$ cat src/rtl/elastic_merge_arbiter_pkg.sv
// Shared parameters and types for the PE fork/merge elastic-channel blocks.
package elastic_merge_arbiter_pkg;

    localparam int PE_DATA_WIDTH   = 32;
    localparam int NEIGHBOR_PE_NUM = 4;
    localparam int MERGE_NUM_INPUT = NEIGHBOR_PE_NUM;
    localparam int MERGE_SRC_WIDTH = (MERGE_NUM_INPUT > 1) ? $clog2(MERGE_NUM_INPUT) : 1;

    typedef struct packed {
        logic [PE_DATA_WIDTH-1:0] data;
        logic                     valid;
    } elastic_ch_t;

    // Round-robin successor of a granted index; never reaches n.
    function automatic int rr_next(input int id, input int n);
        return (id == n - 1) ? 0 : id + 1;
    endfunction

endpackage

$ cat src/rtl/elastic_merge_arbiter_rr_priority_picker.sv
// Combinational rotating-priority picker: first set request at or after ptr_i, wrapping.
module rr_priority_picker #(
    parameter int N = 4,
    parameter int W = (N > 1) ? $clog2(N) : 1
) (
    input  logic [N-1:0] req_i,
    input  logic [W-1:0] ptr_i,
    output logic [W-1:0] grant_id_o,
    output logic         any_o
);

    logic [W:0] idx_s;

    // Walk from the farthest candidate back to ptr_i so the nearest request wins.
    always_comb begin
        grant_id_o = '0;
        idx_s      = '0;
        for (int k = N - 1; k >= 0; k--) begin
            idx_s = {1'b0, ptr_i} + (W + 1)'(k);
            if (idx_s >= (W + 1)'(N)) begin
                idx_s = idx_s - (W + 1)'(N);
            end else begin
                idx_s = idx_s;
            end
            if (req_i[idx_s[W-1:0]]) begin
                grant_id_o = idx_s[W-1:0];
            end else begin
                grant_id_o = grant_id_o;
            end
        end
        any_o = |req_i;
    end

endmodule

$ cat src/rtl/elastic_merge_arbiter.sv
// Round-robin merge of NUM_INPUT elastic channels into one registered output stage.
module elastic_merge_arbiter
    import elastic_merge_arbiter_pkg::*;
#(
    parameter int DATA_WIDTH = PE_DATA_WIDTH,
    parameter int NUM_INPUT  = MERGE_NUM_INPUT,
    parameter int SRC_WIDTH  = $clog2(NUM_INPUT)
) (
    input  logic                                 clk,
    input  logic                                 reset,
    input  logic [NUM_INPUT-1:0][DATA_WIDTH-1:0] input_data,
    input  logic [NUM_INPUT-1:0]                 valid_input,
    output logic [NUM_INPUT-1:0]                 stop_input,
    output logic [DATA_WIDTH-1:0]                output_data,
    output logic [SRC_WIDTH-1:0]                 output_src,
    output logic                                 valid_output,
    input  logic                                 stop_output
);

    logic                  out_valid_q, out_valid_d;
    logic [DATA_WIDTH-1:0] out_data_q,  out_data_d;
    logic [SRC_WIDTH-1:0]  out_src_q,   out_src_d;
    logic [SRC_WIDTH-1:0]  rr_ptr_q,    rr_ptr_d;

    logic [SRC_WIDTH-1:0]  grant_id_s;
    logic                  any_req_s;
    logic                  can_accept_s;
    logic                  grant_vld_s;

    rr_priority_picker #(
        .N (NUM_INPUT),
        .W (SRC_WIDTH)
    ) u_picker (
        .req_i      (valid_input),
        .ptr_i      (rr_ptr_q),
        .grant_id_o (grant_id_s),
        .any_o      (any_req_s)
    );

    // Grant qualification and per-input backpressure; reset blocks every grant.
    always_comb begin
        can_accept_s = !out_valid_q || !stop_output;
        grant_vld_s  = any_req_s && can_accept_s && !reset;
        for (int i = 0; i < NUM_INPUT; i++) begin
            stop_input[i] = !(grant_vld_s && (grant_id_s == SRC_WIDTH'(i)));
        end
    end

    // Next state of output stage and pointer.
    always_comb begin
        out_valid_d = out_valid_q;
        out_data_d  = out_data_q;
        out_src_d   = out_src_q;
        rr_ptr_d    = rr_ptr_q;
        if (grant_vld_s) begin
            out_valid_d = 1'b1;
            out_data_d  = input_data[grant_id_s];
            out_src_d   = grant_id_s;
            rr_ptr_d    = SRC_WIDTH'(rr_next(int'(grant_id_s), NUM_INPUT));
        end else if (!stop_output) begin
            out_valid_d = 1'b0;
        end else begin
            out_valid_d = out_valid_q;
        end
    end

    // State registers; reset drops any word still held in the output stage.
    always_ff @(posedge clk) begin
        if (reset) begin
            out_valid_q <= 1'b0;
            out_data_q  <= '0;
            out_src_q   <= '0;
            rr_ptr_q    <= '0;
        end else begin
            out_valid_q <= out_valid_d;
            out_data_q  <= out_data_d;
            out_src_q   <= out_src_d;
            rr_ptr_q    <= rr_ptr_d;
        end
    end

    assign valid_output = out_valid_q;
    assign output_data  = out_data_q;
    assign output_src   = out_src_q;

endmodule

$ cat config.mk
export PLATFORM = ihp-sg13g2
export DESIGN_NAME = elastic_merge_arbiter
export DESIGN_NICKNAME = d
export VERILOG_FILES = /design/src/rtl/elastic_merge_arbiter_pkg.sv /design/src/rtl/elastic_merge_arbiter_rr_priority_picker.sv /design/src/rtl/elastic_merge_arbiter.sv
export SDC_FILE = /design/constraint.sdc
export NUM_CORES = 1
export LEC_CHECK = 0
export ABC_CLOCK_PERIOD_IN_PS = 1560
export CAP_MARGIN = 5
export CORE_MARGIN = 20
export CORE_UTILIZATION = 45
export DETAILED_ROUTE_END_ITERATION = 6
export DONT_BUFFER_PORTS = 1
export SYNTH_ARGS = -nofsm -noshare
export SYNTH_HDL_FRONTEND = slang
export SYNTH_SLANG_ARGS = --single-unit
export TNS_END_PERCENT = 100
$ cat constraint.sdc
create_clock -name clk -period 1.56 [get_ports clk]
set_clock_uncertainty 0.2 [all_clocks]
set_input_delay 0 -clock clk [delete_from_list [all_inputs] [get_ports clk]]
set_output_delay 0 -clock clk [all_outputs]
set_load 0.03 [all_outputs]
$ cat ihp-sg13g2_excerpts/config.mk
# From ihp-sg13g2/config.mk (excerpt)
# The design's config.mk overrides what is set with ?=.
export DONT_USE_CELLS += \
sg13g2_lgcp_1 \
sg13g2_sighold \
sg13g2_slgcp_1 \
sg13g2_dfrbp_2
export IO_PLACER_V ?= Metal2
export IO_PLACER_H ?= Metal3
export MIN_ROUTING_LAYER    ?= Metal2
export MAX_ROUTING_LAYER    ?= Metal5
$ cat ihp-sg13g2_excerpts/tech.lef
# From ihp-sg13g2/lef/sg13g2_tech.lef (excerpt)
LAYER Metal2
  TYPE ROUTING ;
  DIRECTION VERTICAL ;
  PITCH 0.48 ;
  WIDTH 0.20 ;
END Metal2
LAYER Metal3
  TYPE ROUTING ;
  DIRECTION HORIZONTAL ;
  PITCH 0.42 ;
  WIDTH 0.20 ;
END Metal3
LAYER Metal4
  TYPE ROUTING ;
  DIRECTION VERTICAL ;
  PITCH 0.48 ;
  WIDTH 0.20 ;
END Metal4
LAYER Metal5
  TYPE ROUTING ;
  DIRECTION HORIZONTAL ;
  PITCH 0.42 ;
  WIDTH 0.20 ;
END Metal5
# From ihp-sg13g2/lef/sg13g2_stdcell.lef (excerpt)
SITE CoreSite
  CLASS CORE ;
  SIZE 0.48 BY 3.78 ;
END CoreSite
$ cat ihp-sg13g2_excerpts/setRC.tcl
# From ihp-sg13g2/setRC.tcl (excerpt)
# kohm/um and pF/um, for estimates until the routed wires are extracted.
set_layer_rc -layer Metal2 -resistance 2.53519E-03 -capacitance 1.69121E-04
set_layer_rc -layer Metal3 -resistance 1.54329E-03 -capacitance 1.82832E-04
set_layer_rc -layer Metal4 -resistance 6.31424E-04 -capacitance 1.66454E-04
set_layer_rc -layer Metal5 -resistance 6.84051E-04 -capacitance 8.57431E-05
set_wire_rc -signal -resistance 2.07259E-03 -capacitance 1.73072E-04
set_wire_rc -clock -resistance 2.48603E-03 -capacitance 1.44812E-04
$ cat ihp-sg13g2_excerpts/cells.lib
/* Excerpt of the cell library that the flow read, with its values unchanged. It holds, for a
   selection of cell families, the type with the most total area after synthesis of run 1. Some
   cells of the worst setup path after layout of run 1 are included. Some of that path's arcs have
   their delay table, in full. The other tables are samples, cut to their first index points. Other
   cells, attributes and tables are omitted. */
/* ihp-sg13g2/lib/sg13g2_stdcell_typ_1p20V_25C.lib */
library (sg13g2_stdcell_typ_1p20V_25C) {
  delay_model : table_lookup;
  capacitive_load_unit (1,pf);
  leakage_power_unit : "1pW";
  time_unit : "1ns";
  voltage_unit : "1V";
  input_threshold_pct_fall : 50;
  input_threshold_pct_rise : 50;
  nom_temperature : 25;
  nom_voltage : 1.2;
  output_threshold_pct_fall : 50;
  output_threshold_pct_rise : 50;
  slew_lower_threshold_pct_fall : 20;
  slew_lower_threshold_pct_rise : 20;
  slew_upper_threshold_pct_fall : 80;
  slew_upper_threshold_pct_rise : 80;
  operating_conditions (sg13g2_stdcell_typ_1p20V_25C) {
    process : 1;
    temperature : 25;
    voltage : 1.2;
  }
  lu_table_template (TIMING_DELAY_7x7ds1) {
    variable_1 : input_net_transition;
    variable_2 : total_output_net_capacitance;
  }
  power_lut_template (passive_POWER_7x1ds1) {
    variable_1 : input_transition_time;
  }
  cell (sg13g2_a21oi_2) {
    area : 14.5152;
    pin (Y) {
      direction : "output";
      function : "!((A1*A2)+B1)";
      timing () {
        related_pin : "A1";
        timing_sense : negative_unate;
        timing_type : combinational;
        cell_rise (TIMING_DELAY_7x7ds1) {
          index_1 ("0.0186, 0.0966, 0.174, 0.3294, 0.6408, 1.263, 2.5074");
          index_2 ("0.001, 0.0468, 0.078, 0.1296, 0.216, 0.36, 0.6");
          values ( \
            "0.0426892, 0.17852, 0.269002, 0.418546, 0.668609, 1.08553, 1.78121", \
            "0.0672979, 0.210893, 0.301835, 0.45173, 0.702437, 1.11971, 1.81559", \
            "0.0802396, 0.238021, 0.330107, 0.480263, 0.7311, 1.14825, 1.84389", \
            "0.0951889, 0.285704, 0.384, 0.537452, 0.789222, 1.20678, 1.90207", \
            "0.110399, 0.361723, 0.476112, 0.64425, 0.905577, 1.32634, 2.02224", \
            "0.124845, 0.46811, 0.612654, 0.813549, 1.10723, 1.55231, 2.25791", \
            "0.1438, 0.608124, 0.804323, 1.06648, 1.4228, 1.93615, 2.69882" \
          );
        }
      }
    }
    pin (A1) {
      direction : "input";
      capacitance : 0.00581304;
    }
    pin (A2) {
      direction : "input";
      capacitance : 0.00608028;
    }
    pin (B1) {
      direction : "input";
      capacitance : 0.00564011;
    }
  }
  cell (sg13g2_buf_2) {
    area : 9.072;
    pin (X) {
      direction : "output";
      function : "A";
      timing () {
        related_pin : "A";
        timing_sense : positive_unate;
        timing_type : combinational;
        cell_rise (TIMING_DELAY_7x7ds1) {
          index_1 ("0.0186, 0.0966, 0.174, 0.3294, 0.6408, 1.263, 2.5074");
          index_2 ("0.001, 0.0468, 0.078, 0.1296, 0.216, 0.36, 0.6");
          values ( \
            "0.0560683, 0.126202, 0.169967, 0.241918, 0.362315, 0.562233, 0.895548", \
            "0.0935084, 0.164723, 0.20844, 0.280341, 0.400506, 0.601202, 0.934418", \
            "0.117733, 0.190429, 0.234213, 0.306203, 0.42641, 0.626761, 0.960431", \
            "0.152792, 0.229717, 0.272788, 0.344359, 0.46425, 0.664215, 0.997503", \
            "0.200937, 0.287749, 0.330368, 0.401223, 0.520785, 0.719891, 1.05289", \
            "0.26609, 0.368462, 0.411913, 0.48229, 0.601108, 0.800279, 1.13212", \
            "0.354724, 0.48041, 0.528316, 0.600564, 0.719995, 0.917843, 1.24889" \
          );
        }
      }
    }
    pin (A) {
      direction : "input";
      capacitance : 0.00261926;
    }
  }
  cell (sg13g2_dfrbpq_1) {
    area : 48.9888;
    cell_leakage_power : 510.516;
    pin (Q) {
      direction : "output";
      function : "IQ";
    }
    pin (CLK) {
      direction : "input";
      capacitance : 0.00276968;
      internal_power () {
        rise_power (passive_POWER_7x1ds1) {
          index_1 ("0.0186, 0.0966, 0.174");
          values ( \
            "0.0110468, 0.0106605, 0.0106869" \
          );
        }
      }
    }
    pin (D) {
      direction : "input";
      capacitance : 0.00141962;
    }
    pin (RESET_B) {
      direction : "input";
      capacitance : 0.00508666;
    }
    ff (IQ,IQN) {
      clear : "RESET_B'";
      clocked_on : "CLK";
      next_state : "D";
    }
  }
  cell (sg13g2_nand3_1) {
    area : 9.072;
    cell_leakage_power : 87.1848;
    pin (Y) {
      direction : "output";
      function : "!(A*B*C)";
    }
    pin (A) {
      direction : "input";
      capacitance : 0.00287977;
    }
    pin (B) {
      direction : "input";
      capacitance : 0.00300949;
    }
    pin (C) {
      direction : "input";
      capacitance : 0.00297917;
    }
  }
  cell (sg13g2_o21ai_1) {
    area : 9.072;
    cell_leakage_power : 126.64;
    pin (Y) {
      direction : "output";
      function : "!((A1+A2)*B1)";
    }
    pin (A1) {
      direction : "input";
      capacitance : 0.00337155;
    }
    pin (A2) {
      direction : "input";
      capacitance : 0.0033406;
    }
    pin (B1) {
      direction : "input";
      capacitance : 0.00320963;
    }
  }
}
Use of the excerpt's cells after synthesis of run 1
{"cell": "dfrbpq_1", "n": 37, "total_area_um2": 1812.6}
{"cell": "nand3_1", "n": 67, "total_area_um2": 607.8}
{"cell": "o21ai_1", "n": 67, "total_area_um2": 607.8}
{"cell": "a21oi_2", "n": 20, "total_area_um2": 290.3}
{"cell": "buf_2", "n": 7, "total_area_um2": 63.5}
{"cell": "other types (25)", "n": 193, "total_area_um2": 2108.3}
{"cell": "total", "n": 391, "total_area_um2": 5490.3}

Worst setup path after layout of run 1, arc by arc
With extracted wires. A load is pins plus wire; the timer also models wire resistance, so a delay can differ from the table's value at that load.
{"block": "layout_path_start", "path_type": "reg-to-reg", "launch_clk_at_ns": 0.2192}
{"cell": "dfrbpq_2", "arc": "CLK -> Q", "edge_in_out": "rise -> fall", "wire_delay_in_ns": 0.0000, "input_slew_ns": 0.0401, "fanout": 7, "load_cap_pF": 0.0264, "arc_delay_ns": 0.2115, "t_out_ns": 0.4307}
{"cell": "buf_1", "arc": "A -> X", "edge_in_out": "fall -> fall", "wire_delay_in_ns": 0.0004, "input_slew_ns": 0.0530, "fanout": 1, "load_cap_pF": 0.0116, "arc_delay_ns": 0.0933, "t_out_ns": 0.5244}
{"cell": "nor4_2", "arc": "A -> Y", "edge_in_out": "fall -> rise", "wire_delay_in_ns": 0.0002, "input_slew_ns": 0.0450, "fanout": 2, "load_cap_pF": 0.0083, "arc_delay_ns": 0.1637, "t_out_ns": 0.6883}
{"cell": "buf_2", "arc": "A -> X", "edge_in_out": "rise -> rise", "wire_delay_in_ns": 0.0001, "input_slew_ns": 0.1309, "fanout": 7, "load_cap_pF": 0.0446, "arc_delay_ns": 0.1714, "t_out_ns": 0.8598}
{"cell": "buf_1", "arc": "A -> X", "edge_in_out": "rise -> rise", "wire_delay_in_ns": 0.0023, "input_slew_ns": 0.1010, "fanout": 8, "load_cap_pF": 0.0479, "arc_delay_ns": 0.2184, "t_out_ns": 1.0804}
{"cell": "o21ai_1", "arc": "A1 -> Y", "edge_in_out": "rise -> fall", "wire_delay_in_ns": 0.0007, "input_slew_ns": 0.1999, "fanout": 1, "load_cap_pF": 0.0128, "arc_delay_ns": 0.1569, "t_out_ns": 1.2380}
{"cell": "a21oi_2", "arc": "A1 -> Y", "edge_in_out": "fall -> rise", "wire_delay_in_ns": 0.0002, "input_slew_ns": 0.1088, "fanout": 1, "load_cap_pF": 0.0090, "arc_delay_ns": 0.0946, "t_out_ns": 1.3328}
{"cell": "or3_1", "arc": "A -> X", "edge_in_out": "rise -> rise", "wire_delay_in_ns": 0.0001, "input_slew_ns": 0.0708, "fanout": 1, "load_cap_pF": 0.0029, "arc_delay_ns": 0.0977, "t_out_ns": 1.4307}
{"block": "layout_capture", "t_arrival_ns": 1.4307, "t_required_ns": 1.4701, "slack_ns": 0.0394}

==> summary.txt, run 1 <==
Status
  • Status: completed

Place
  • Inst Count DP: 466
  • Routability congestion estimate: 0.6015
  • DP Wirelength: 12930 um
  • Number of port buffers: 0

Setup path
  • Worst setup startpoint: rr_ptr_q[1]
  • Worst R2R Start: rr_ptr_q[1]
  • Capturing point of the worst reg2reg path: output_data[23]
  • Flop-to-flop setup slack: 40 ps
  • Maximum fanout along the worst path: 8
  • Startpoint Class: register
  • Worst EP required: 1470 ps
  • CP endpoint kind: register
  • R2r worst-path depth: 7
  • WP data arrival: 1430 ps
  • Crit Path Category: reg -> reg

STA
  • Final setup violation count: 0
  • Worst slew margin: 90.64%
  • TNS Setup: 0 ps
  • Period Utilization, post-route: 97.47%
  • Hold Vio Cnt, Final: 0
  • Slew Viols, Final: 0
  • Slew @ Worst Pin: 234.8 ps
  • Min Tclk post-route: 1521 ps
  • FMAX: 0.6576 GHz
  • RSZ-0062 raised after global routing: yes
  • Max-fanout violation count: 0

Yosys
  • Yosys top cell area share: 33.01%
  • Post-synthesis average cell area: 14.04 um^2
  • Cells after Synth: 391
  • Commonest register cell after synthesis: dfrbpq_1
  • Netlist area before placement: 5490 um^2
  • Netlist cell types: 30
  • Post-synth top area cell: dfrbpq_1
  • Yosys warning count: 1
  • FF+latch count, synth: 37
  • Sequential area share after synthesis: 33.01%
  • Main area contributors after synthesis: dfrbpq_1 (33%), nand3_1 (11%), o21ai_1 (11%)
  • Most frequent cells after synthesis: nand3_1 (67), o21ai_1 (67), a21oi_1 (49)

Global routing
  • First-pass GRT wire length: 27090 um
  • Antenna violations before repair: 0
  • Global route hottest layer: Metal2
  • Metal2 usage: 29.95%
  • Overflow after GRT: 0
  • GR Layer Usage Metal4: 0.3311%
  • Vias in the first global route: 3621
  • GRT Total Usage: 11.04%
  • Metal3 Track Usage GR: 15.64%
  • Pin count of the biggest net entering global routing: 9

Die
  • FP Rows: 28
  • Die height: 150.5 um
  • Die area: 22640 um^2
  • # Taps: 0
  • Die X: 150.5 um
  • Core Box Area: 11630 um^2
  • Starting Density: 47.19%
  • IO Count: 174

Detailed routing
  • DRC: 0
  • Vias: 4065
  • DR iter-0 viols: 330
  • Routed len/inst: 32.28 um
  • Total Wirelength: 20500 um
  • Routed Antenna Nets: 0
  • Vias per Instance: 6.402
  • Pre-antenna DRT Iters: 4

Final layout
  • Area of the multi-input gates: 3090 um^2
  • Final net count: 769
  • Post-Layout Cell Count: 635
  • Layout area overhead: 55.22%
  • FF/Latch Area: 1816 um^2
  • Ratio of cells with drive above 1 in the final layout: 11.65%
  • Fillers: 495
  • Diode count: 0

Power and ir drop
  • Pwr dens: 351.0 nW/um^2
  • Maximum vdd drop: 5.443 mV
  • Static leakage: 281.3 nW

Clock network
  • CTS tree: done
  • Root Buffer: buf_4
  • Clock Path Buffers: 2
  • CTS sink cnt: 37
  • H-tree levels: 3
  • Clk pin slew, worst setup/hold paths: 40 ps
  • CTS buffer count: 9
  • Worst-skew pair later-pin latency: 220 ps

Hold path
  • HP Start: valid_input[3]
  • Min-delay worst type: in -> reg
  • WHS Endpoint: output_data[4]
  • Hold depth: 5

Run
  • Max-Cap Viols: 0
==> cell type report <==
cell class | count | area share [%]
Inverter | 6 | 0.3832
Clock inverter | 3 | 0.1916
Timing Repair Buffer | 236 | 37.17
Sequential cell | 37 | 21.31
Clock buffer | 9 | 1.533
Multi-Input combinational cell | 307 | 36.26
Tie cell | 37 | 3.151
==> state kept, by name, indices dropped and copies added, names as in the netlist <==
signal        count
output_data      32
output_src        2
rr_ptr_q          2
valid_output      1
==> per-stage QoR <==
stage	area (um^2)	hold slack (ps)	utilization [%]	worst slack [ps]	power (mW)
after floorplan	5752	-147.3	-	241.7	2.104
after global placement	5864	-142.8	50.41	-8.188	2.222
after detailed placement	5864	-141.5	50.41	-7.053	2.238
after CTS	7731	-178.1	66.45	5.513	2.872
after global routing	8522	48.00	73.25	-25.78	3.122
final	8522	28.32	73.25	39.41	2.991
==> worst max path at each step <==
stage	slack, ps	to
3_3_place_gp	-8	output_data[6]
3_5_place_dp	-7	output_data[1]
5_1_grt	-30	stop_input[3]
4_1_cts	6	stop_input[1]
6_report	40	output_data[23]
2_1_floorplan	240	output_data[27]
==> worst max-delay path, stage by stage (launching register included) <==
cell      delay (ps)
dfrbpq_2         210
buf_1             90
nor4_2           160
buf_2            170
buf_1            220
o21ai_1          160
a21oi_2           90
or3_1            100
==> power breakdown <==
group          internal [mW]  total, mW  switching, mW
Clock                  0.218      0.459          0.241
Sequential              1.46       1.64          0.185
Combinational          0.465      0.889          0.424
==> routing by layer <==
metal / part of all wire [%] / wire length, um
Metal5: 0.0098 / 2
Metal4: 8.1 / 1651
Metal3: 40 / 8127
Metal2: 52 / 10720
==> kinds of logic after synthesis <==
group / count (synthesis) / synth area share [%]
flops: 37 / 33.01
buf+inv: 46 / 11.10
simple gates: 167 / 30.37
compound gates: 140 / 25.38
other cells: 1 / 0.1322
==> timing repair <==
action / CTS / global route
hold endpoints to repair: 37 / 32
pin swaps: 2 / 7
hold buffers: 101 / 37
setup buffers: 7 / 14
endpoints found under the setup margin: 6 / 26
gates resized for setup: 6 / 17
==> layout by cell type (no fill, tap or decap), drive strengths merged <==
cell type and count:
nor4 3, or4 1, nand2b 5, buf 107
nand3 67, nor3 3, a21oi 69, nand4 1
nor2 5, or3 32, and3 1, and4 1
tiehi 37, a221oi 2, a22oi 2, inv 9
or2 4, dlygate4sd3 138, and2 34, dfrbpq 37
nor2b 4, o21ai 67, nand2 6
Power figures use the tool's default switching activity.
==> run 2, diff against run 1 <==
Settings changed: PLACE_DENSITY_LB_ADDON set to 0.08.
==> run 2 against run 1 <==
Against the previous run:
- clock power hardly changed
- sequential share of layout area is 0.086 points lower
- routed wire length is 9.0% lower
- core utilization is 0.30 points higher
- cell area is 0.40% higher
- largest cell class unchanged
- the run now ends with hold timing unresolved
- first-iteration DRC count is 16% lower
- largest power group unchanged
==> summary.txt, run 2 (same netlist as run 1, synthesis figures left out) <==
Final layout
  • Fillers: 530
  • Final net count: 771
  • Commonest non-fill, non-tap cell in the layout: dlygate4sd3_1
  • Layout area overhead: 55.85%
  • Max reg flops: 32
  • Ratio of cells with drive above 1 in the final layout: 11.46%
  • Area of the multi-input gates: 3083 um^2
  • Final core occ: 73.55%
  • Diode count: 0
  • Commonest non-fill, non-tap cells in the layout: dlygate4sd3_1 (138), buf_1 (69), o21ai_1 (67), nand3_1 (67), a21oi_1 (49)
  • FF/Latch Area: 1816 um^2

Clock network
  • CTS buffer count: 9
  • Root Buffer: buf_4
  • CTS sink cnt: 37
  • Clock Path Buffers: 2
  • Worst-skew pair later-pin latency: 230 ps
  • CTS tree: done
  • H-tree levels: 3
  • Clk pin slew, worst setup/hold paths: 40 ps

Power and ir drop
  • Static leakage: 273.2 nW
  • Maximum vdd drop: 7.763 mV
  • Pwr dens: 346.5 nW/um^2
  • Overall power: 2.965 mW

Die
  • Die X: 150.5 um
  • IO Count: 174
  • Die height: 150.5 um
  • # Taps: 0
  • FP Rows: 28
  • Starting Density: 47.19%
  • Core Box Area: 11630 um^2
  • Die area: 22640 um^2

Setup path
  • Crit Path Category: reg -> out
  • Maximum fanout along the worst path: 8
  • Number of buffers and inverters on the critical path: 4
  • CP max stage cell: dfrbpq_2
  • Flop-to-flop setup slack: 70 ps
  • CP endpoint kind: output port
  • Worst EP required: 1360 ps
  • CP peak stage delay: 220 ps
  • Cell family with most CP delay: buffers and inverters
  • Cell Chain, Critical Path: nand2_2 -> a221oi_1 -> o21ai_1 -> buf_2 -> buf_8 -> buf_8 -> nand2b_2 -> buf_8
  • WP data arrival: 1310 ps
  • Critical Path Most Common Cell: buf_8
  • Startpoint Class: register

STA
  • Slew @ Worst Pin: 223.5 ps
  • Period Utilization, post-route: 96.66%
  • Worst hold margin: -12.44 ps
  • Min Tclk post-route: 1508 ps
  • Worst slew margin: 91.09%
  • FMAX: 0.6632 GHz
  • Final setup violation count: 0
  • TNS Setup: 0 ps
  • RSZ-0062 raised after global routing: yes
  • Max-fanout violation count: 0
  • Hold Vio Cnt, Final: 1
  • Slew Viols, Final: 0

Detailed routing
  • Routed Antenna Nets: 0
  • Routed len/inst: 29.30 um
  • Total Wirelength: 18670 um
  • DRC: 0
  • DR iter-0 viols: 276
  • Vias per Instance: 5.914
  • Vias: 3767
  • Pre-antenna DRT Iters: 4

Global routing
  • Pin count of the biggest net entering global routing: 9
  • Overflow after GRT: 0
  • GRT Total Usage: 10.41%
  • Antenna violations before repair: 0
  • First-pass GRT wire length: 25640 um
  • Vias in the first global route: 3603

Status
  • Status: finished, violations left
  • Failing checks: hold timing

Place
  • Number of port buffers: 0
  • Routability congestion estimate: 0.5864
  • DP Wirelength: 12810 um

Run
  • Max-Cap Viols: 0

Hold path
  • Min-delay worst type: in -> reg
## run 2: what timing repair did
action | in CTS | in global routing
endpoints found under the setup margin | 4 | 10
endpoints found under the hold margin | 37 | 33
hold buffers | 101 | 38
setup buffers | 1 | 17
gates resized for setup | 3 | 18
cloned | 0 | 0
pin swaps | 1 | 6
## run 2: report_power, final
group          switching, mW  total, mW  internal, mW
sequential             0.183       1.64          1.46
combinational          0.399      0.867         0.467
clock                  0.239      0.457         0.217
## run 2: tightest hold or removal path: stages
cell and delay [ps]:
nor2b_1 90, a221oi_1 60, buf_1 110, nand3_1 60
a21oi_1 60
## run 2: through the flow
| stage | area [um^2] | instances | worst slack (ps) |
|---|---|---|---|
| after floorplan | 5752 | 427 | 241.7 |
| after global placement | 5915 | 469 | 104.5 |
| after detailed placement | 5915 | 469 | 86.13 |
| after CTS | 7729 | 583 | 4.928 |
| after global routing | 8557 | 637 | -50.33 |
| final | 8557 | 637 | 52.12 |
## run 2: final timing paths
path             startpoint             end  cells after the start
min          valid_input[1]   output_src[1]                      5
min reg2reg   output_src[1]   output_src[1]                      2
max reg2reg     rr_ptr_q[1]  output_data[2]                      7
max             rr_ptr_q[1]   stop_input[0]                      8
## run 2: layout make-up
type / count / area share (%)
timing repair buffer: 238 / 37.51
multi-input combinational: 307 / 36.03
sequential: 37 / 21.23
tie: 37 / 3.138
clock buffer: 9 / 1.527
inverter: 6 / 0.3817
clock inverter: 3 / 0.1908
## run 2: metal layers
metal,vias up,share of wire [%],GRT usage (%),wire length [um]
Metal5,-,0,0,0
Metal4,0,5.5,0.3518,1021
Metal2,1731,53,26.88,9957
Metal3,152,41,15.76,7687
Metal1,1884,-,-,-
==> run 3, diff against run 2 <==
Settings changed: CORE_ASPECT_RATIO set to 2.
==> run 3 against run 2 <==
Against the previous run:
- the flow now finishes without violations
- hold slack improved by 13 ps
- setup slack worse by 27 ps
- maximum frequency down 1.7%
- final cell count down 3.8%
- critical endpoint is now output_data[10]
==> summary.txt, run 3 (same netlist as run 1, synthesis figures left out) <==
Die
  • Die area: 23170 um^2
  • IO Count: 174
  • Core Box Area: 11760 um^2
  • FP Rows: 40
  • # Taps: 0
  • Starting Density: 46.70%
  • Die X: 118.1 um
  • Die height: 196.2 um

Setup path
  • WP data arrival: 1390 ps
  • Cell family with most CP delay: simple AND/OR/NAND/NOR gates
  • Worst EP required: 1420 ps
  • Startpoint Class: register
  • CP max stage cell: and4_2
  • Cell Chain, Critical Path: nand2b_1 -> and4_2 -> buf_1 -> buf_2 -> o21ai_1 -> a21oi_1 -> or3_1
  • CP endpoint kind: register
  • CP peak stage delay: 240 ps
  • Number of buffers and inverters on the critical path: 2
  • Crit Path Category: reg -> reg
  • Maximum fanout along the worst path: 8

Final layout
  • Ratio of cells with drive above 1 in the final layout: 12.23%
  • Final net count: 747
  • Commonest non-fill, non-tap cell in the layout: dlygate4sd3_1
  • Max reg flops: 32
  • Final core occ: 72.61%
  • FF/Latch Area: 1816 um^2
  • Fillers: 533
  • Area of the multi-input gates: 3068 um^2
  • Diode count: 0
  • Commonest non-fill, non-tap cells in the layout: dlygate4sd3_1 (134), o21ai_1 (67), nand3_1 (67)
  • Layout area overhead: 55.49%

Global routing
  • GRT Total Usage: 11.03%
  • Vias in the first global route: 3546
  • Global route hottest layer: Metal2
  • GR Layer Usage Metal4: 0.8938%
  • Metal3 Track Usage GR: 14.05%
  • Antenna violations before repair: 0
  • Metal2 usage: 31.46%
  • First-pass GRT wire length: 27080 um
  • Overflow after GRT: 0
  • Pin count of the biggest net entering global routing: 9

STA
  • Slew Viols, Final: 0
  • Final setup violation count: 0
  • Worst hold margin: 0.2245 ps
  • Min Tclk post-route: 1534 ps
  • FMAX: 0.6517 GHz
  • Slew @ Worst Pin: 222.8 ps
  • Max-fanout violation count: 0
  • Worst slew margin: 91.12%
  • Period Utilization, post-route: 98.36%
  • Hold Vio Cnt, Final: 0
  • PnR worst setup slack: 25.61 ps

Detailed routing
  • Vias per Instance: 6.648
  • Metal3 wire length: 7387 um
  • DRC: 0
  • Routed len/inst: 33.02 um
  • DR iter-0 viols: 434
  • Pre-antenna DRT Iters: 4
  • Routed Antenna Nets: 0
  • Wl on Metal2: 10650 um
  • Total Wirelength: 20240 um
  • Vias: 4075
  • Metal4 wire length: 2200 um

Clock network
  • Worst-skew pair later-pin latency: 170 ps
  • CTS sink cnt: 37
  • CTS tree: done
  • Root Buffer: buf_8
  • H-tree levels: 3
  • CTS buffer count: 9
  • Clock Path Buffers: 2
  • Clk pin slew, worst setup/hold paths: 30 ps

Place
  • DP Wirelength: 13530 um
  • Pre-CTS setup slack: 45.29 ps
  • Number of port buffers: 0
  • Routability congestion estimate: 0.5879

Power and ir drop
  • Maximum vdd drop: 6.558 mV
  • Pwr dens: 381.2 nW/um^2
  • Static leakage: 287.4 nW

Hold path
  • Min-delay worst type: in -> reg

Run
  • Max-Cap Viols: 0

Status
  • Status: completed
==> run 3: path summary, 6_finish.rpt <==
| kind | startpoint | endpoint | slack [ps] | depth (start not counted) |
|---|---|---|---|---|
| hold / removal | reset | output_data[4] | 0.2 | 5 |
| hold reg to reg | rr_ptr_q[0] | rr_ptr_q[0] | 180 | 2 |
| setup / recovery | rr_ptr_q[0] | output_data[10] | 30 | 7 |
| setup reg to reg | rr_ptr_q[0] | output_data[10] | 30 | 7 |
==> run 3: cell type report <==
cell class	count	area share, %
multi-input cells	307	35.94
inverters	6	0.3826
flip-flops and latches	37	21.28
clock buffers	9	2.487
clock inverters	3	0.1913
repair buffers	214	36.58
tie cells	37	3.146
==> run 3: what timing repair did <==
item,4_1_cts,5_1_grt
hold buffers,101,34
setup endpoints to repair,3,31
pin swaps,2,5
setup buffers,2,3
endpoints found under the hold margin,37,32
gates resized for setup,0,6
==> run 3: per-stage QoR <==
| stage | power (mW) | std cells | setup TNS, ps | cell area (um^2) |
|---|---|---|---|---|
| finish | 3.255 | 613 | 0 | 8537 |
| global route | 3.378 | 613 | -62.28 | 8537 |
| CTS | 3.171 | 576 | 0 | 7931 |
| detailed placement | 2.290 | 461 | 0 | 6031 |
| global placement | 2.280 | 461 | 0 | 6031 |
| floorplan | 2.104 | 427 | 0 | 5752 |
==> run 3: metal layers <==
metal   part of all wire [%]  up-vias
Metal5                 0.020        -
Metal1                     -     1844
Metal2                    53     1937
Metal3                    36      292
Metal4                    11        2
==> run 3: worst reg2reg max path, stage delays in order, from the launching register on <==
cell	delay [ps]
dfrbpq_2	220
nand2b_1	100
and4_2	240
buf_1	170
buf_2	170
o21ai_1	110
a21oi_1	120
or3_1	100
==> run 3: report_power, final <==
| part | switching (mW) | internal [mW] | total, mW |
|---|---|---|---|
| Sequential | 0.186 | 1.46 | 1.65 |
| Clock | 0.281 | 0.429 | 0.710 |
| Combinational | 0.421 | 0.476 | 0.896 |
| Total | 0.887 | 2.37 | 3.25 |
